==> config.mk <==
export PLATFORM = ihp-sg13g2
export DESIGN_NAME = dut_fsm_test_ctrl
export DESIGN_NICKNAME = d
export VERILOG_FILES = /design/src/rtl/dut_fsm_test_ctrl.sv
export SDC_FILE = /design/constraint.sdc
export NUM_CORES = 1
export LEC_CHECK = 0
export ABC_AREA = 1
export BUFFER_PORTS_ARGS = -buffer_cell sg13g2_buf_4
export CORE_ASPECT_RATIO = 1.1
export CORE_MARGIN = 20
export CORE_UTILIZATION = 61
export CTS_CLUSTER_SIZE = 4
export DETAILED_ROUTE_END_ITERATION = 12
export GPL_TIMING_DRIVEN = 0
export PLACE_DENSITY = 0.95
export SLEW_MARGIN = 30
export SYNTH_ARGS = -nofsm -noshare
export SYNTH_HDL_FRONTEND = slang
export SYNTH_SLANG_ARGS = --single-unit
==> constraint.sdc <==
create_clock -name clk_i -period 4.55 [get_ports clk_i]
set_input_delay 0.2275 -clock clk_i [delete_from_list [all_inputs] [get_ports clk_i]]
set_output_delay 0.2275 -clock clk_i [all_outputs]
set_load 0.005 [all_outputs]
==> src/rtl/dut_fsm_test_ctrl.sv <==
// Run-level sequencer for the DUT FSM test path: arms the checker, drives the
// 1,2,3 stimulus pattern for a programmed number of windows and counts errors.
module dut_fsm_test_ctrl #(
  parameter int IO_SIZE_G = 4,
  parameter int WIN_W     = 16,
  parameter int ERRCNT_W  = 16
) (
  input  logic                 clk_i,
  input  logic                 rst_n_i,
  input  logic                 start_i,
  input  logic                 abort_i,
  input  logic [WIN_W-1:0]     num_windows_i,
  input  logic                 inject_i,
  input  logic                 err_data_i,
  input  logic                 err_state_i,
  output logic                 chk_rst_o,
  output logic [IO_SIZE_G-1:0] data_o,
  output logic                 busy_o,
  output logic                 done_o,
  output logic [WIN_W-1:0]     win_cnt_o,
  output logic [ERRCNT_W-1:0]  err_data_cnt_o,
  output logic [ERRCNT_W-1:0]  err_state_cnt_o
);

  localparam logic [2:0] S_IDLE  = 3'd0;
  localparam logic [2:0] S_ARM   = 3'd1;
  localparam logic [2:0] S_RUN   = 3'd2;
  localparam logic [2:0] S_DRAIN = 3'd3;
  localparam logic [2:0] S_DONE  = 3'd4;

  localparam logic [IO_SIZE_G-1:0] TICK_MAX  = {IO_SIZE_G{1'b1}};
  localparam logic [IO_SIZE_G-1:0] TICK_ONE  = IO_SIZE_G'(1);
  localparam logic [IO_SIZE_G-1:0] PAT_ONE   = IO_SIZE_G'(1);
  localparam logic [IO_SIZE_G-1:0] PAT_TWO   = IO_SIZE_G'(2);
  localparam logic [IO_SIZE_G-1:0] PAT_THREE = IO_SIZE_G'(3);
  localparam logic [IO_SIZE_G-1:0] PAT_INJ   = IO_SIZE_G'(4);
  localparam logic [WIN_W-1:0]     WIN_ONE   = WIN_W'(1);
  localparam logic [ERRCNT_W-1:0]  ERR_ONE   = ERRCNT_W'(1);

  function automatic logic [ERRCNT_W-1:0] sat_inc(input logic [ERRCNT_W-1:0] v);
    return (v == {ERRCNT_W{1'b1}}) ? v : v + ERR_ONE;
  endfunction

  logic [2:0]           state_q, state_d;
  logic                 arm_q, arm_d;
  logic [1:0]           drain_q, drain_d;
  logic [IO_SIZE_G-1:0] tick_q, tick_d;
  logic                 inj_q, inj_d;
  logic [WIN_W-1:0]     num_q, num_d;
  logic [WIN_W-1:0]     win_q, win_d;
  logic [WIN_W-1:0]     win_inc_s;
  logic [ERRCNT_W-1:0]  errd_q, errd_d;
  logic [ERRCNT_W-1:0]  errs_q, errs_d;
  logic [IO_SIZE_G-1:0] data_q, data_d;
  logic                 chk_rst_q, chk_rst_d;
  logic                 busy_q, busy_d;
  logic                 done_q, done_d;

  assign win_inc_s = win_q + WIN_ONE;

  // Next-state, counter and stimulus computation
  always_comb begin
    state_d = state_q;
    arm_d   = arm_q;
    drain_d = drain_q;
    tick_d  = tick_q;
    inj_d   = inj_q;
    num_d   = num_q;
    win_d   = win_q;
    errd_d  = errd_q;
    errs_d  = errs_q;
    data_d  = '0;
    case (state_q)
      S_IDLE, S_DONE: begin
        if (start_i) begin
          state_d = S_ARM;
          num_d   = num_windows_i;
          win_d   = '0;
          errd_d  = '0;
          errs_d  = '0;
          tick_d  = '0;
          inj_d   = 1'b0;
          arm_d   = 1'b0;
        end else begin
          state_d = state_q;
        end
      end
      S_ARM: begin
        if (arm_q) begin
          state_d = (num_q == '0) ? S_DONE : S_RUN;
        end else begin
          arm_d = 1'b1;
        end
      end
      S_RUN: begin
        tick_d = tick_q + TICK_ONE;
        if (inject_i) begin
          inj_d = 1'b1;
        end else begin
          inj_d = inj_q;
        end
        // Abort drops the partial window; data goes quiet for the drain
        if (abort_i) begin
          state_d = S_DRAIN;
          drain_d = 2'd0;
        end else begin
          if (tick_q == TICK_MAX) begin
            win_d = win_inc_s;
            if (win_inc_s == num_q) begin
              state_d = S_DRAIN;
              drain_d = 2'd0;
            end else begin
              state_d = S_RUN;
            end
          end else begin
            win_d = win_q;
          end
          case (tick_q)
            PAT_ONE:   data_d = PAT_ONE;
            PAT_TWO:   data_d = PAT_TWO;
            PAT_THREE: data_d = PAT_THREE;
            PAT_INJ: begin
              if (inj_q) begin
                data_d = {IO_SIZE_G{1'b1}};
                inj_d  = 1'b0;
              end else begin
                data_d = '0;
              end
            end
            default:   data_d = '0;
          endcase
        end
      end
      S_DRAIN: begin
        if (drain_q == 2'd2) begin
          state_d = S_DONE;
        end else begin
          drain_d = drain_q + 2'd1;
        end
      end
      default: state_d = S_IDLE;
    endcase

    if ((state_q == S_RUN) || (state_q == S_DRAIN)) begin
      errd_d = err_data_i  ? sat_inc(errd_q) : errd_q;
      errs_d = err_state_i ? sat_inc(errs_q) : errs_q;
    end else begin
      errd_d = errd_d;
      errs_d = errs_d;
    end
  end

  // Output flags are derived from the next state so they line up with it
  always_comb begin
    chk_rst_d = (state_d == S_IDLE) || (state_d == S_ARM);
    busy_d    = (state_d == S_ARM) || (state_d == S_RUN) || (state_d == S_DRAIN);
    done_d    = (state_d == S_DONE) && (state_q != S_DONE);
  end

  // State and output registers
  always_ff @(posedge clk_i or negedge rst_n_i) begin
    if (!rst_n_i) begin
      state_q   <= S_IDLE;
      arm_q     <= 1'b0;
      drain_q   <= 2'd0;
      tick_q    <= '0;
      inj_q     <= 1'b0;
      num_q     <= '0;
      win_q     <= '0;
      errd_q    <= '0;
      errs_q    <= '0;
      data_q    <= '0;
      chk_rst_q <= 1'b1;
      busy_q    <= 1'b0;
      done_q    <= 1'b0;
    end else begin
      state_q   <= state_d;
      arm_q     <= arm_d;
      drain_q   <= drain_d;
      tick_q    <= tick_d;
      inj_q     <= inj_d;
      num_q     <= num_d;
      win_q     <= win_d;
      errd_q    <= errd_d;
      errs_q    <= errs_d;
      data_q    <= data_d;
      chk_rst_q <= chk_rst_d;
      busy_q    <= busy_d;
      done_q    <= done_d;
    end
  end

  assign chk_rst_o       = chk_rst_q;
  assign data_o          = data_q;
  assign busy_o          = busy_q;
  assign done_o          = done_q;
  assign win_cnt_o       = win_q;
  assign err_data_cnt_o  = errd_q;
  assign err_state_cnt_o = errs_q;

endmodule
### Yosys cells after proc, flatten, opt, wreduce, memory -nomap -nowiden

Index checks and enable logic that the tools add are counted.

| word-level totals | value |
|---|---|
| register bits | 82 |

| cells by class | value |
|---|---|
| add/sub/neg operators | 5 |
| eq/ne operators | 28 |
| multiplexer cells | 37 |
| reduce and logical (&&, ||, !) cells | 21 |

Operators with widths:

| cell | number |
|---|---|
| $mux 16 | 10 |
| $add 16x1->16 const B | 3 |
| $eq 16x16->1 const B | 2 |
| $pmux 16 s2 | 1 |
| $mux 3 | 6 |
| $eq 16x16->1 | 1 |
| $logic_not 16->1 | 1 |
| $mux 4 | 4 |
| $ne 2x2->1 const B | 8 |
| $pmux 4 s4 | 1 |
| $reduce_and 4->1 | 4 |
| $eq 3x2->1 const B | 4 |
| $pmux 3 s4 | 1 |
| $reduce_bool 2->1 | 5 |
| $ne 3x3->1 const B | 3 |
| $eq 4x2->1 const B | 2 |
| $mux 2 | 4 |
| $pmux 4 s2 | 1 |
| $eq 3x1->1 const B | 2 |
| $eq 3x3->1 const B | 2 |
| $logic_not 3->1 | 2 |
| $mux 1 | 6 |
| $reduce_and 2->1 | 3 |
| $add 4x1->4 const B | 1 |
| 10 further kinds | 14 |

### Longest topological paths before layout

Gate-level depths: netlist (run 1).

| depth | value |
|---|---|
| depth in word-level cells | 9 |
| depth in mapped cells | 22 |

### Worst setup path after synthesis (run 1)

Ideal clock, no wire load.

| path | value |
|---|---|
| path type | register -> register |
| from | register win_q[0], in the netlist win_cnt_o[0] |
| to | register drain_q[0] |
| library setup time | 0.119 ns |
| arrival | 1.744 ns |
| data required time | 4.431 ns |
| path slack | 2.686 ns |
| stages on the path, launching flop included | 17 |
| path buffers | 1 |
| clock period less this slack | 1.864 ns |
| cells stage by stage | dfrbpq_1 > buf_16 > nand3_1 > nor3_2 > nand4_1 > nor3_2 > nand3_1 > nor3_2 > nand3_1 > nand2_2 > nand2_2 > nand2_1 > nand3_1 > nand2_2 > nand2_2 > nand2_1 > nand2_1 |

| between the ends | value |
|---|---|
| cells in the longest elaborated chain, start to end | 4 |

RTL lines:

| item | RTL line | text |
|---|---|---|
| from (decl) | 50 | `logic [WIN_W-1:0] win_q, win_d;` |
| from (signal assigned) | 183 | `win_q <= win_d;` |
| $add 16x1->16 | 59 | `assign win_inc_s = win_q + WIN_ONE;` |
| $eq 16x16->1 | 109 | `if (win_inc_s == num_q) begin` |
| $ne 3x3->1 (no line) | n/a |  |
| $reduce_and 4->1 (no line) | n/a |  |
| to (signal assigned) | 179 | `drain_q <= drain_d;` |
| to (decl) | 46 | `logic [1:0] drain_q, drain_d;` |

No other way between the ends.
A chain may end at the register's enable or synchronous reset.

### Worst setup path in the final report (run 1)

| path | value |
|---|---|
| from | register errd_q[0], in the netlist err_data_cnt_o[0] |
| to | register errd_q[4], in the netlist err_data_cnt_o[4] |

| between the ends | value |
|---|---|
| cells in the longest elaborated chain, start to end | 4 |
| elaborated cells on any way between the ends | 7 |
| classes of those cells | add/sub: 1; eq/ne: 2; mux: 3; reduce/logical: 1 |

RTL lines:

| item | RTL line | text |
|---|---|---|
| from (decl) | 52 | `logic [ERRCNT_W-1:0] errd_q, errd_d;` |
| from (signal assigned) | 184 | `errd_q <= errd_d;` |
| $add 16x1->16 | 41 | `return (v == {ERRCNT_W{1'b1}}) ? v : v + ERR_ONE;` |
| $mux 16 | 41 |  |
| $mux 16 | 145 | `errd_d = err_data_i ? sat_inc(errd_q) : errd_q;` |
| $mux 16 | 144 | `if ((state_q == S_RUN) \|\| (state_q == S_DRAIN)) begin` |

Parallel ways exist; a longest one is shown, timed or not. The select of a mux whose other input is x is not followed.

==> metrics.csv, run 1 <==
stage,metric,value,unit
clock_network,Sink Count,81,
clock_network,later-pin clock latency in the skew report,0.33,ns
logic_synthesis,"area leader, netlist",dfrbpq_1,
route,Iteration-0 DRC Markers,219,
power_and_ir_drop,peak supply drop,0.00586,V
power_and_ir_drop,combinational share of power,22.3,%
sta,Final Hold Viols,0,
clock_network,CTS buffer count,17,
global_routing,grt peak-use layer,Metal2,
sta,Rel. slew slack,87.1,%
placed_design,DP HPWL,11.9,mm
clock_network,clock slew at reported path FFs,0.03,ns
logic_synthesis,post-synthesis sequential area ratio,52.6,%
route,router iterations before antenna repair,4,
power_and_ir_drop,Net Sw Frac,25.2,%
sta,RSZ-0062 raised after global routing,false,
clock_network,Root Buffer Master,buf_4,
sta,actual slew at the worst max-slew pin,0.324,ns
cells_and_area,"commonest non-fill, non-tap cells in the layout","nand2_1 (86), buf_4 (82), dfrbpq_1 (81)",
power_and_ir_drop,Int Power,1650,uW
clock_network,"Hold-fix buffers, CTS",0,
clock_network,CTS HTree Levels,4,
cells_and_area,share of cells above drive strength 1,19.5,%
floorplanning,die area,22900,um2
cells_and_area,Register Area,3970,um2
logic_synthesis,Synth Instances,493,
setup_path,Crit Path Class,flop to flop,
setup_path,Crit. End Element,flop,
floorplanning,num rows,30,
floorplanning,DIE WIDTH,146,um
clock_network,CTS max path bufs,2,
logic_synthesis,Synth Cell Area,7550,um2
cells_and_area,Layout Nets,636,
setup_path,FF-to-FF setup slack,2.15,ns
cells_and_area,Area growth syn-to-layout,23.4,%
setup_path,CP Launch Point,err_data_cnt_o[0]$_DFFE_PN0P_,
sta,period utilization,52.7,%
logic_synthesis,Avg Inst Size Synth,15.3,um2
sta,Setup Viol. Count Final,0,
cells_and_area,"commonest non-fill, non-tap cell in the layout",nand2_1,
floorplanning,initial core utilization,63.0,%
power_and_ir_drop,clock network power share,21.2,%
global_routing,global-route usage over all layers,9.46,%
route,Final ANT Viol Nets,0,
floorplanning,Well Taps,0,
global_routing,GRT overflow,0,
sta,setup TNS,0,ns
placed_design,I/O Buffers,77,
logic_synthesis,Yosys cell types,28,
setup_path,FF-to-FF path depth,22,
floorplanning,num ports,78,
sta,fin crit period,2.40,ns
setup_path,Setup crit start kind,flop,
sta,Max Clk Rate,0.417,GHz
outcome,failing checks,max-fanout violations,
setup_path,CP endpoint,err_data_cnt_o[4]$_DFFE_PN0P_,
setup_path,crit path max fanout,8,
logic_synthesis,Yosys reg bits,81,
setup_path,FF-to-FF Start,err_data_cnt_o[0]$_DFFE_PN0P_,
cells_and_area,fin util,77.8,%
placed_design,GPL Wtd Cong,0.524,
job,Max-Cap Viols,0,
global_routing,first-pass GRT wire length,24.7,mm
logic_synthesis,dominant cells by area after synthesis,"dfrbpq_1 (53%), nand2_1 (8.3%), a21oi_1 (5.9%), nor2_1 (4.6%), inv_1 (4.5%)",
cells_and_area,area occupied by multi-input gates,3050,um2
setup_path,worst flop-to-flop path endpoint,err_data_cnt_o[4]$_DFFE_PN0P_,
global_routing,GRT Metal4 Usage,0.516,%
route,DR WL/cell,24.4,um
cells_and_area,fill cell count,486,
clock_network,Post-CTS Setup Bufs,0,
outcome,status,"complete, but fails checks",
power_and_ir_drop,power per cell area,237,nW/um2
route,DRT Wirelength,15.3,mm
power_and_ir_drop,leakage power,0.238,uW
floorplanning,CORE AREA,12000,um2
floorplanning,Die Y,157,um
route,Vias/cell,6.04,
setup_path,WP data required,4.76,ns
worst_hold_path,Min-Delay Path Class,primary input to flop,
sta,final slew viol count,0,
setup_path,CP arrival,2.61,ns
global_routing,vias in the first global route,3817,
logic_synthesis,yosys warns,1,
route,routed vias,3778,
power_and_ir_drop,sw power,557,uW
cells_and_area,Inserted Diodes,0,
global_routing,largest net degree at the start of global routing,17,
global_routing,Metal3 GRT Util,13.5,%
clock_network,CTS-repair resized insts,0,
clock_network,CTS tree,built,
sta,number of max-fanout violations in the final report,1,
logic_synthesis,Mapped Nets,516,
sta,Setup Skew,0.00356,ns
global_routing,initial antenna violation count,0,
logic_synthesis,top cell type's share of synthesized area,52.6,%
power_and_ir_drop,sequential share of power,56.5,%
global_routing,Metal2 global-route usage,25.6,%
route,post-route DRC violation count,0,
[Yosys cell counts, drive strengths merged]
cell    instances
nor4            2
nand3          29
mux2            5
a21o            2
xnor2          13
nor2b           5
inv            64
or3             6
nor3           10
nor2           50
nand2b          8
buf            13
and3            1
nand3b          3
a21oi          49
dfrbpq         81
o21ai          37
nand2         100
xor2            3
nand4          12
[stage by stage]
step	instances	hold slack (ns)	worst slack (ns)	power [uW]	cell area (um2)
finish	626	0.0738	2.15	2210	9320
global placement	570	0.292	2.43	1690	8670
CTS	626	0.0593	2.17	2210	9320
floorplan	493	0.279	2.69	1540	7550
global route	626	0.0531	1.90	2300	9320
detailed placement	594	0.292	2.20	1740	8840
[cells by family after synthesis]
kind of cell           synth area share (%)
flip-flops                             52.6
buffers and inverters                  7.02
AO/OA/AOI/OAI                          10.7
XOR/XNOR                               3.08
AND/OR/NAND/NOR                        25.5
multiplexers                           1.20
[layer usage]
metal   wire (um)  part of all wire [%]
Metal2       8020                    53
Metal3       6440                    42
Metal4        799                   5.2
Metal5          4                 0.026
[area by class of cell]
cell class | count | area share [%]
sequential | 81 | 42.6
multi-input combinational | 335 | 32.8
timing repair buffer | 101 | 13.9
clock buffer | 17 | 4.21
inverter | 64 | 3.78
buffer | 13 | 1.91
clock inverter | 15 | 0.877
[registers in the layout (all words and copies together), names as in the netlist, 2 cells and up]
| signal | flops |
|---|---|
| err_state_cnt_o | 16 |
| state_q | 3 |
| drain_q | 2 |
| num_q | 16 |
| tick_q | 4 |
| win_cnt_o | 16 |
| err_data_cnt_o | 16 |
| data_o | 3 |
[power by group through the flow]
| stage | Combinational (uW) | Clock [uW] | Sequential (uW) |
|---|---|---|---|
| floorplan | 307 | 0 | 1240 |
| global placement | 442 | 0 | 1250 |
| detailed placement | 483 | 0 | 1250 |
| CTS | 490 | 474 | 1250 |
| global route | 547 | 501 | 1260 |
| finish | 492 | 469 | 1250 |
[how the worst min path moves through the flow]
stage / from / endpoint / slack (ns) / cells after the start
4_1_cts: num_windows_i[12] / num_q[12]$_DFFE_PN0P_ / 0.06 / 3
6_report: num_windows_i[2] / num_q[2]$_DFFE_PN0P_ / 0.07 / 3
5_1_grt: num_windows_i[11] / num_q[11]$_DFFE_PN0P_ / 0.05 / 2
3_3_place_gp: err_state_cnt_o[12]$_DFFE_PN0P_ / err_state_cnt_o[12]$_DFFE_PN0P_ / 0.29 / 2
2_1_floorplan: err_state_cnt_o[14]$_DFFE_PN0P_ / err_state_cnt_o[14]$_DFFE_PN0P_ / 0.28 / 2
3_5_place_dp: err_state_cnt_o[14]$_DFFE_PN0P_ / err_state_cnt_o[14]$_DFFE_PN0P_ / 0.29 / 2
[critical path: stages (launching register included)]
cell      delay (ns)
dfrbpq_1        0.23
nand2_1         0.07
inv_1           0.06
nand2_2         0.07
nor2b_2         0.08
nand2_2         0.07
nor2b_1         0.11
nand2_2         0.08
nor2_1          0.10
nand2_2         0.08
nor2_1          0.11
nand2_2         0.08
nor2_1          0.13
nand2_2         0.09
nor2_1          0.13
nand3_1         0.10
nand3_1         0.06
buf_4           0.12
nand2_2         0.08
buf_4           0.10
buf_1           0.16
nand2_1         0.08
nor2b_1         0.10
(Power assumes the default switching activity.)
==> run 2: changes to the inputs <==
Settings changed: ABC_AREA 1 to 0, CORE_UTILIZATION 61 to 52, PLACE_DENSITY 0.95 to 0.86.
Clock period 4.55 ns to 2.1 ns, I/O delays scaled along.
==> metrics.csv, run 2 <==
stage,metric,value,unit
power_and_ir_drop,power per cell area,499,nW/um2
cells_and_area,cell area after layout,10400,um2
clock_network,CTS tree,built,
floorplanning,initial core utilization,53.4,%
placed_design,pre-CTS setup slack,0.0436,ns
placed_design,Post-DP Area,9590,um2
global_routing,first-pass GRT wire length,28.5,mm
logic_synthesis,top cell type's share of synthesized area,48.3,%
logic_synthesis,Avg Inst Size Synth,15.5,um2
cells_and_area,"commonest non-fill, non-tap cells in the layout","o21ai_1 (90), dfrbpq_1 (81), buf_4 (79)",
cells_and_area,Inserted Diodes,0,
sta,fin crit period,1.98,ns
worst_hold_path,Min-Delay Path Class,primary input to flop,
cells_and_area,fin util,67.6,%
sta,Final Hold Viols,0,
sta,setup TNS,0,ns
logic_synthesis,Synth Cell Area,8210,um2
logic_synthesis,dominant cells by area after synthesis,"dfrbpq_1 (48%), o21ai_1 (9.9%), a21oi_1 (4.5%), nor2_1 (4.3%), nand2_1 (3.8%)",
clock_network,later-pin clock latency in the skew report,0.34,ns
sta,Setup Skew,0.00561,ns
power_and_ir_drop,combinational share of power,27.1,%
route,post-route DRC violation count,0,
floorplanning,num rows,34,
power_and_ir_drop,peak supply drop,0.0119,V
clock_network,CTS max path bufs,2,
setup_path,FF-to-FF setup slack,0.12,ns
setup_path,slowest library cell on the worst path,nand4_1,
sta,actual slew at the worst max-slew pin,0.323,ns
route,Final ANT Viol Nets,0,
route,Iteration-0 DRC Markers,277,
setup_path,"slowest stage delay, CP",0.23,ns
logic_synthesis,Mapped Nets,551,
job,Max-Cap Viols,0,
floorplanning,Well Taps,0,
floorplanning,num ports,78,
floorplanning,die area,27500,um2
logic_synthesis,Synth Instances,528,
power_and_ir_drop,Net Sw Frac,26.6,%
route,DRT Wirelength,18.0,mm
setup_path,Crit Path Class,flop to flop,
floorplanning,Die Y,172,um
global_routing,vias in the first global route,4223,
route,DR WL Metal4,752,um
setup_path,Crit. End Element,flop,
sta,Setup Viol. Count Final,0,
cells_and_area,fill cell count,722,
route,routed vias,4359,
global_routing,GRT overflow,0,
cells_and_area,"commonest non-fill, non-tap cell in the layout",o21ai_1,
logic_synthesis,Yosys reg bits,81,
power_and_ir_drop,clock network power share,20.0,%
sta,RSZ-0062 raised after global routing,false,
route,Metal3 Routed Length,7.73,mm
sta,period utilization,94.1,%
power_and_ir_drop,Int Power,3810,uW
floorplanning,DIE WIDTH,160,um
logic_synthesis,Yosys cell types,34,
sta,post-route worst setup slack,0.124,ns
logic_synthesis,top-count cell post-synth,o21ai_1,
floorplanning,CORE AREA,15400,um2
power_and_ir_drop,leakage power,0.389,uW
clock_network,Root Buffer Master,buf_4,
outcome,status,"complete, but fails checks",
clock_network,Sink Count,81,
logic_synthesis,post-synthesis sequential area ratio,48.3,%
power_and_ir_drop,sequential share of power,52.9,%
setup_path,CP endpoint,err_data_cnt_o[11]$_DFFE_PN0P_,
setup_path,WP data required,2.30,ns
sta,Rel. slew slack,87.1,%
power_and_ir_drop,total power,5190,uW
setup_path,worst flop-to-flop path endpoint,err_data_cnt_o[11]$_DFFE_PN0P_,
logic_synthesis,"area leader, netlist",dfrbpq_1,
power_and_ir_drop,sw power,1380,uW
setup_path,CP Launch Point,err_data_cnt_o[0]$_DFFE_PN0P_,
placed_design,DP HPWL,13.6,mm
route,DR WL/cell,26.0,um
route,router iterations before antenna repair,4,
setup_path,CP arrival,2.18,ns
outcome,failing checks,max-fanout violations,
global_routing,largest net degree at the start of global routing,17,
logic_synthesis,ys flop type,dfrbpq_1,
cells_and_area,Layout Nets,704,
sta,final slew viol count,0,
setup_path,cell mode on critical path,o21ai_1,
sta,Max Clk Rate,0.506,GHz
placed_design,I/O Buffers,77,
global_routing,initial antenna violation count,0,
cells_and_area,share of cells above drive strength 1,16.4,%
setup_path,FF-to-FF path depth,13,
route,Metal2 wire length,9.55,mm
clock_network,CTS buffer count,17,
clock_network,CTS HTree Levels,4,
logic_synthesis,commonest cells in the netlist,"o21ai_1 (90), dfrbpq_1 (81), nor2_1 (49)",
clock_network,clock slew at reported path FFs,0.03,ns
logic_synthesis,yosys warns,1,
setup_path,crit path max fanout,8,
sta,number of max-fanout violations in the final report,1,
global_routing,global-route usage over all layers,9.01,%
route,Vias/cell,6.28,
setup_path,FF-to-FF Start,err_data_cnt_o[0]$_DFFE_PN0P_,
cells_and_area,Area growth syn-to-layout,26.5,%
placed_design,GPL Wtd Cong,0.527,
setup_path,CP Cell Sequence,buf_8 > nand3_1 > buf_4 > nor4_2 > nand4_1 > o21ai_1 > buf_2 > and2_1 > buf_8 > buf_16 > buf_1 > o21ai_1 > o21ai_1,
setup_path,Setup crit start kind,flop,
## run 2: changes by cell type in the layout (fill, tap and decap cells not counted), sizes merged, moves of 6 or more
cell	previous run	this run
a21oi	49	41
a22oi	0	7
mux2	5	13
buf	131	174
nand3	29	23
inv	79	38
nand2b	8	16
o21ai	37	90
dlygate4sd3	0	18
and2	0	19
nand2	100	43
## run 2: worst max-delay path: cells and delay by family, from the launching register on
family                 cells  cell delay (ns)
DFF                        1             0.21
buffers and inverters      6             0.66
AOI/OAI and AO/OA          3             0.37
and+or+nand+nor            4             0.62
## run 2: worst min path at each step
stage | cells past startpoint | to | startpoint
final | 4 | err_data_cnt_o[12]$_DFFE_PN0P_ | err_data_i
after CTS | 4 | err_data_cnt_o[12]$_DFFE_PN0P_ | err_data_i
after global routing | 4 | err_data_cnt_o[12]$_DFFE_PN0P_ | err_data_i
after floorplan | 0 | arm_q$_DFFE_PN0P_ | rst_n_i
after global placement | 3 | num_q[13]$_DFFE_PN0P_ | num_windows_i[13]
after detailed placement | 3 | num_q[6]$_DFFE_PN0P_ | num_windows_i[6]
## run 2: area by class of cell
| cell class | count | area, um2 | share of cell area (%) |
|---|---|---|---|
| Buffer | 41 | 388 | 3.74 |
| Clock buffer | 17 | 392 | 3.77 |
| Multi-Input combinational cell | 383 | 3730 | 35.9 |
| Clock inverter | 15 | 81.6 | 0.786 |
| Inverter | 23 | 127 | 1.22 |
| Timing Repair Buffer | 134 | 1700 | 16.3 |
| Sequential cell | 81 | 3970 | 38.2 |
## run 2: power by group through the flow
stage,registers (uW),logic [uW],clock network (uW)
2_1_floorplan,2700,935,0
3_3_place_gp,2750,1240,0
3_5_place_dp,2760,1360,0
4_1_cts,2740,1390,1050
5_1_grt,2770,1550,1110
6_report,2740,1410,1040
## run 2: metrics by stage
stage | cells | hold WS (ns)
floorplan | 528 | 0.201
global route | 694 | 0.00124
CTS | 691 | 0.00671
global placement | 605 | 0.268
detailed placement | 641 | 0.278
finish | 694 | 0.0206
## run 2: metal layers
metal	vias up	track usage [%]	part of all wire (%)
Metal1	2203	-	-
Metal2	2002	24.4	53
Metal3	154	13.2	43
Metal4	0	0	4.2
Metal5	-	0	0
## run 2: logic make-up after synthesis
kind of cell           Yosys count  share of synthesized area (%)
flip-flops                      81                           48.3
AND/OR/NAND/NOR                209                           22.9
XOR/XNOR                        18                           3.18
multiplexers                    14                           3.34
buffers and inverters           64                           6.28
AO/OA/AOI/OAI                  142                           16.0
## run 2: timing repair
action,CTS,global route
endpoints found under the hold margin,18,0
endpoints found under the setup margin,0,10
gates resized for setup,0,1
hold buffers,18,0
setup buffers,0,3
==> run 3: changes to the inputs <==
Settings changed: CELL_PAD_IN_SITES_DETAIL_PLACEMENT set to 1, CELL_PAD_IN_SITES_GLOBAL_PLACEMENT set to 1, CORE_UTILIZATION 52 to 41, GPL_ROUTABILITY_DRIVEN set to 0, PLACE_DENSITY 0.86 to 0.85.
==> metrics.csv, run 3 (synthesis gave the netlist of run 2 again) <==
stage,metric,value,unit
outcome,status,"complete, but fails checks",
outcome,failing checks,max-fanout violations,
setup_path,Crit. End Element,flop,
setup_path,Setup crit start kind,flop,
sta,Setup Skew,0.00340,ns
clock_network,CTS tree,built,
job,Max-Cap Viols,0,
clock_network,CTS HTree Levels,4,
setup_path,slowest library cell on the worst path,nor4_2,
sta,Final Hold Slack,0.00876,ns
cells_and_area,Inserted Diodes,0,
cells_and_area,"commonest non-fill, non-tap cells in the layout","o21ai_1 (90), dfrbpq_1 (81), buf_4 (78)",
floorplanning,initial core utilization,42.5,%
sta,Rel. slew slack,85.8,%
global_routing,initial antenna violation count,0,
setup_path,WP data required,2.26,ns
worst_hold_path,Min-Delay Path Class,primary input to flop,
route,routed vias,4355,
setup_path,Crit Path Class,flop to flop,
route,Final ANT Viol Nets,0,
global_routing,vias in the first global route,4465,
route,router iterations before antenna repair,4,
sta,actual slew at the worst max-slew pin,0.355,ns
clock_network,Sink Count,81,
route,DR WL/cell,28.9,um
placed_design,DP HPWL,15.4,mm
cells_and_area,Register Area,3970,um2
clock_network,later-pin clock latency in the skew report,0.29,ns
sta,Final Hold Viols,0,
sta,number of max-fanout violations in the final report,1,
power_and_ir_drop,power per cell area,551,nW/um2
clock_network,CTS buffer count,17,
clock_network,CTS max path bufs,2,
power_and_ir_drop,peak supply drop,0.00826,V
cells_and_area,fill cell count,1305,
cells_and_area,share of cells above drive strength 1,16.7,%
floorplanning,Well Taps,0,
floorplanning,die area,33000,um2
clock_network,clock slew at reported path FFs,0.03,ns
setup_path,crit path max fanout,8,
cells_and_area,"commonest non-fill, non-tap cell in the layout",o21ai_1,
setup_path,CP arrival,2.08,ns
sta,Setup Viol. Count Final,0,
floorplanning,DIE WIDTH,175,um
cells_and_area,Area growth syn-to-layout,30.0,%
sta,Max Clk Rate,0.521,GHz
sta,period utilization,91.5,%
floorplanning,num rows,38,
setup_path,Worst path top cell family by delay,simple AND/OR/NAND/NOR gates,
route,post-route DRC violation count,0,
global_routing,GRT overflow,0,
clock_network,Root Buffer Master,buf_8,
sta,setup TNS,0,ns
route,DRT Wirelength,19.9,mm
setup_path,cell mode on critical path,a22oi_1,
setup_path,Crit path buffers/inverters,2,
sta,final slew viol count,0,
global_routing,largest net degree at the start of global routing,17,
route,Vias/cell,6.31,
sta,fin crit period,1.92,ns
floorplanning,Die Y,188,um
global_routing,first-pass GRT wire length,31.5,mm
route,Iteration-0 DRC Markers,244,
placed_design,I/O Buffers,77,
floorplanning,num ports,78,
sta,post-route worst setup slack,0.179,ns
setup_path,"slowest stage delay, CP",0.35,ns
floorplanning,CORE AREA,19300,um2
power_and_ir_drop,leakage power,0.545,uW
placed_design,pre-CTS setup slack,0.0814,ns
cells_and_area,Layout Nets,700,
setup_path,CP Cell Sequence,buf_2 > buf_1 > nand4_1 > nor4_2 > xnor2_1 > a22oi_1 > or4_1 > or2_1 > a22oi_1,
cells_and_area,fin util,55.3,%
global_routing,global-route usage over all layers,8.24,%
cells_and_area,area occupied by multi-input gates,3740,um2
## run 3: cell count changes in the layout (fill, tap and decap cells not counted), sizes merged
cell / change
buf: +1
dlygate4sd3: -5
## run 3: layout make-up
class,instances,area share (%)
plain buffers,41,3.64
clock buffers,17,7.02
clock inverters,15,0.765
inverters,23,1.19
multi-input cells,383,35.0
flip-flops and latches,81,37.2
repair buffers,130,15.2
## run 3: timing repair
action                                  4_1_cts  5_1_grt
endpoints found under the hold margin        11        2
hold buffers                                 11        2
gates resized for setup                       0        2
endpoints found under the setup margin        0       16
setup buffers                                 0        4
## run 3: per-layer routing
metal | vias to the layer above | global-route usage (%) | wire length (um)
Metal1 | 2200 | - | -
Metal5 | - | 0 | 0
Metal2 | 2055 | 22.1 | 11000
Metal3 | 100 | 11.9 | 8300
Metal4 | 0 | 0.163 | 674
## run 3: path summary, 6_finish.rpt
| path | start | endpoint | slack, ns | cells after the start |
|---|---|---|---|---|
| setup / recovery | win_cnt_o[6]$_DFFE_PN0P_ | state_q[0]$_DFF_PN0_ | 0.18 | 9 |
| hold / removal | num_windows_i[8] | num_q[8]$_DFFE_PN0P_ | 0.009 | 2 |
| setup reg to reg | win_cnt_o[6]$_DFFE_PN0P_ | state_q[0]$_DFF_PN0_ | 0.18 | 9 |
| hold reg to reg | err_data_cnt_o[15]$_DFFE_PN0P_ | err_data_cnt_o[15]$_DFFE_PN0P_ | 0.31 | 2 |
| max in group asynchronous | rst_n_i | num_q[11]$_DFFE_PN0P_ | 1.37 | 4 |
| min in group asynchronous | rst_n_i | win_cnt_o[5]$_DFFE_PN0P_ | 0.16 | 2 |
## run 3: worst reg2reg max path, stage delays in order (launching register included)
cell and delay (ns):
dfrbpq_1 0.19, buf_2 0.08, buf_1 0.16, nand4_1 0.29, nor4_2 0.35, xnor2_1 0.16, a22oi_1 0.09, or4_1 0.26
or2_1 0.13, a22oi_1 0.09
## run 3: per-stage QoR
stage          instance area (um2)  std cells  power, uW
5_1_grt                      10700        690       6140
2_1_floorplan                 8210        528       3630
3_5_place_dp                  9590        641       4160
3_3_place_gp                  9330        605       4020
4_1_cts                      10600        684       5880
6_report                     10700        690       5880
## run 3: power breakdown
part	switching (uW)	internal, uW
Clock	528	1160
Combinational	777	662
Sequential	198	2550
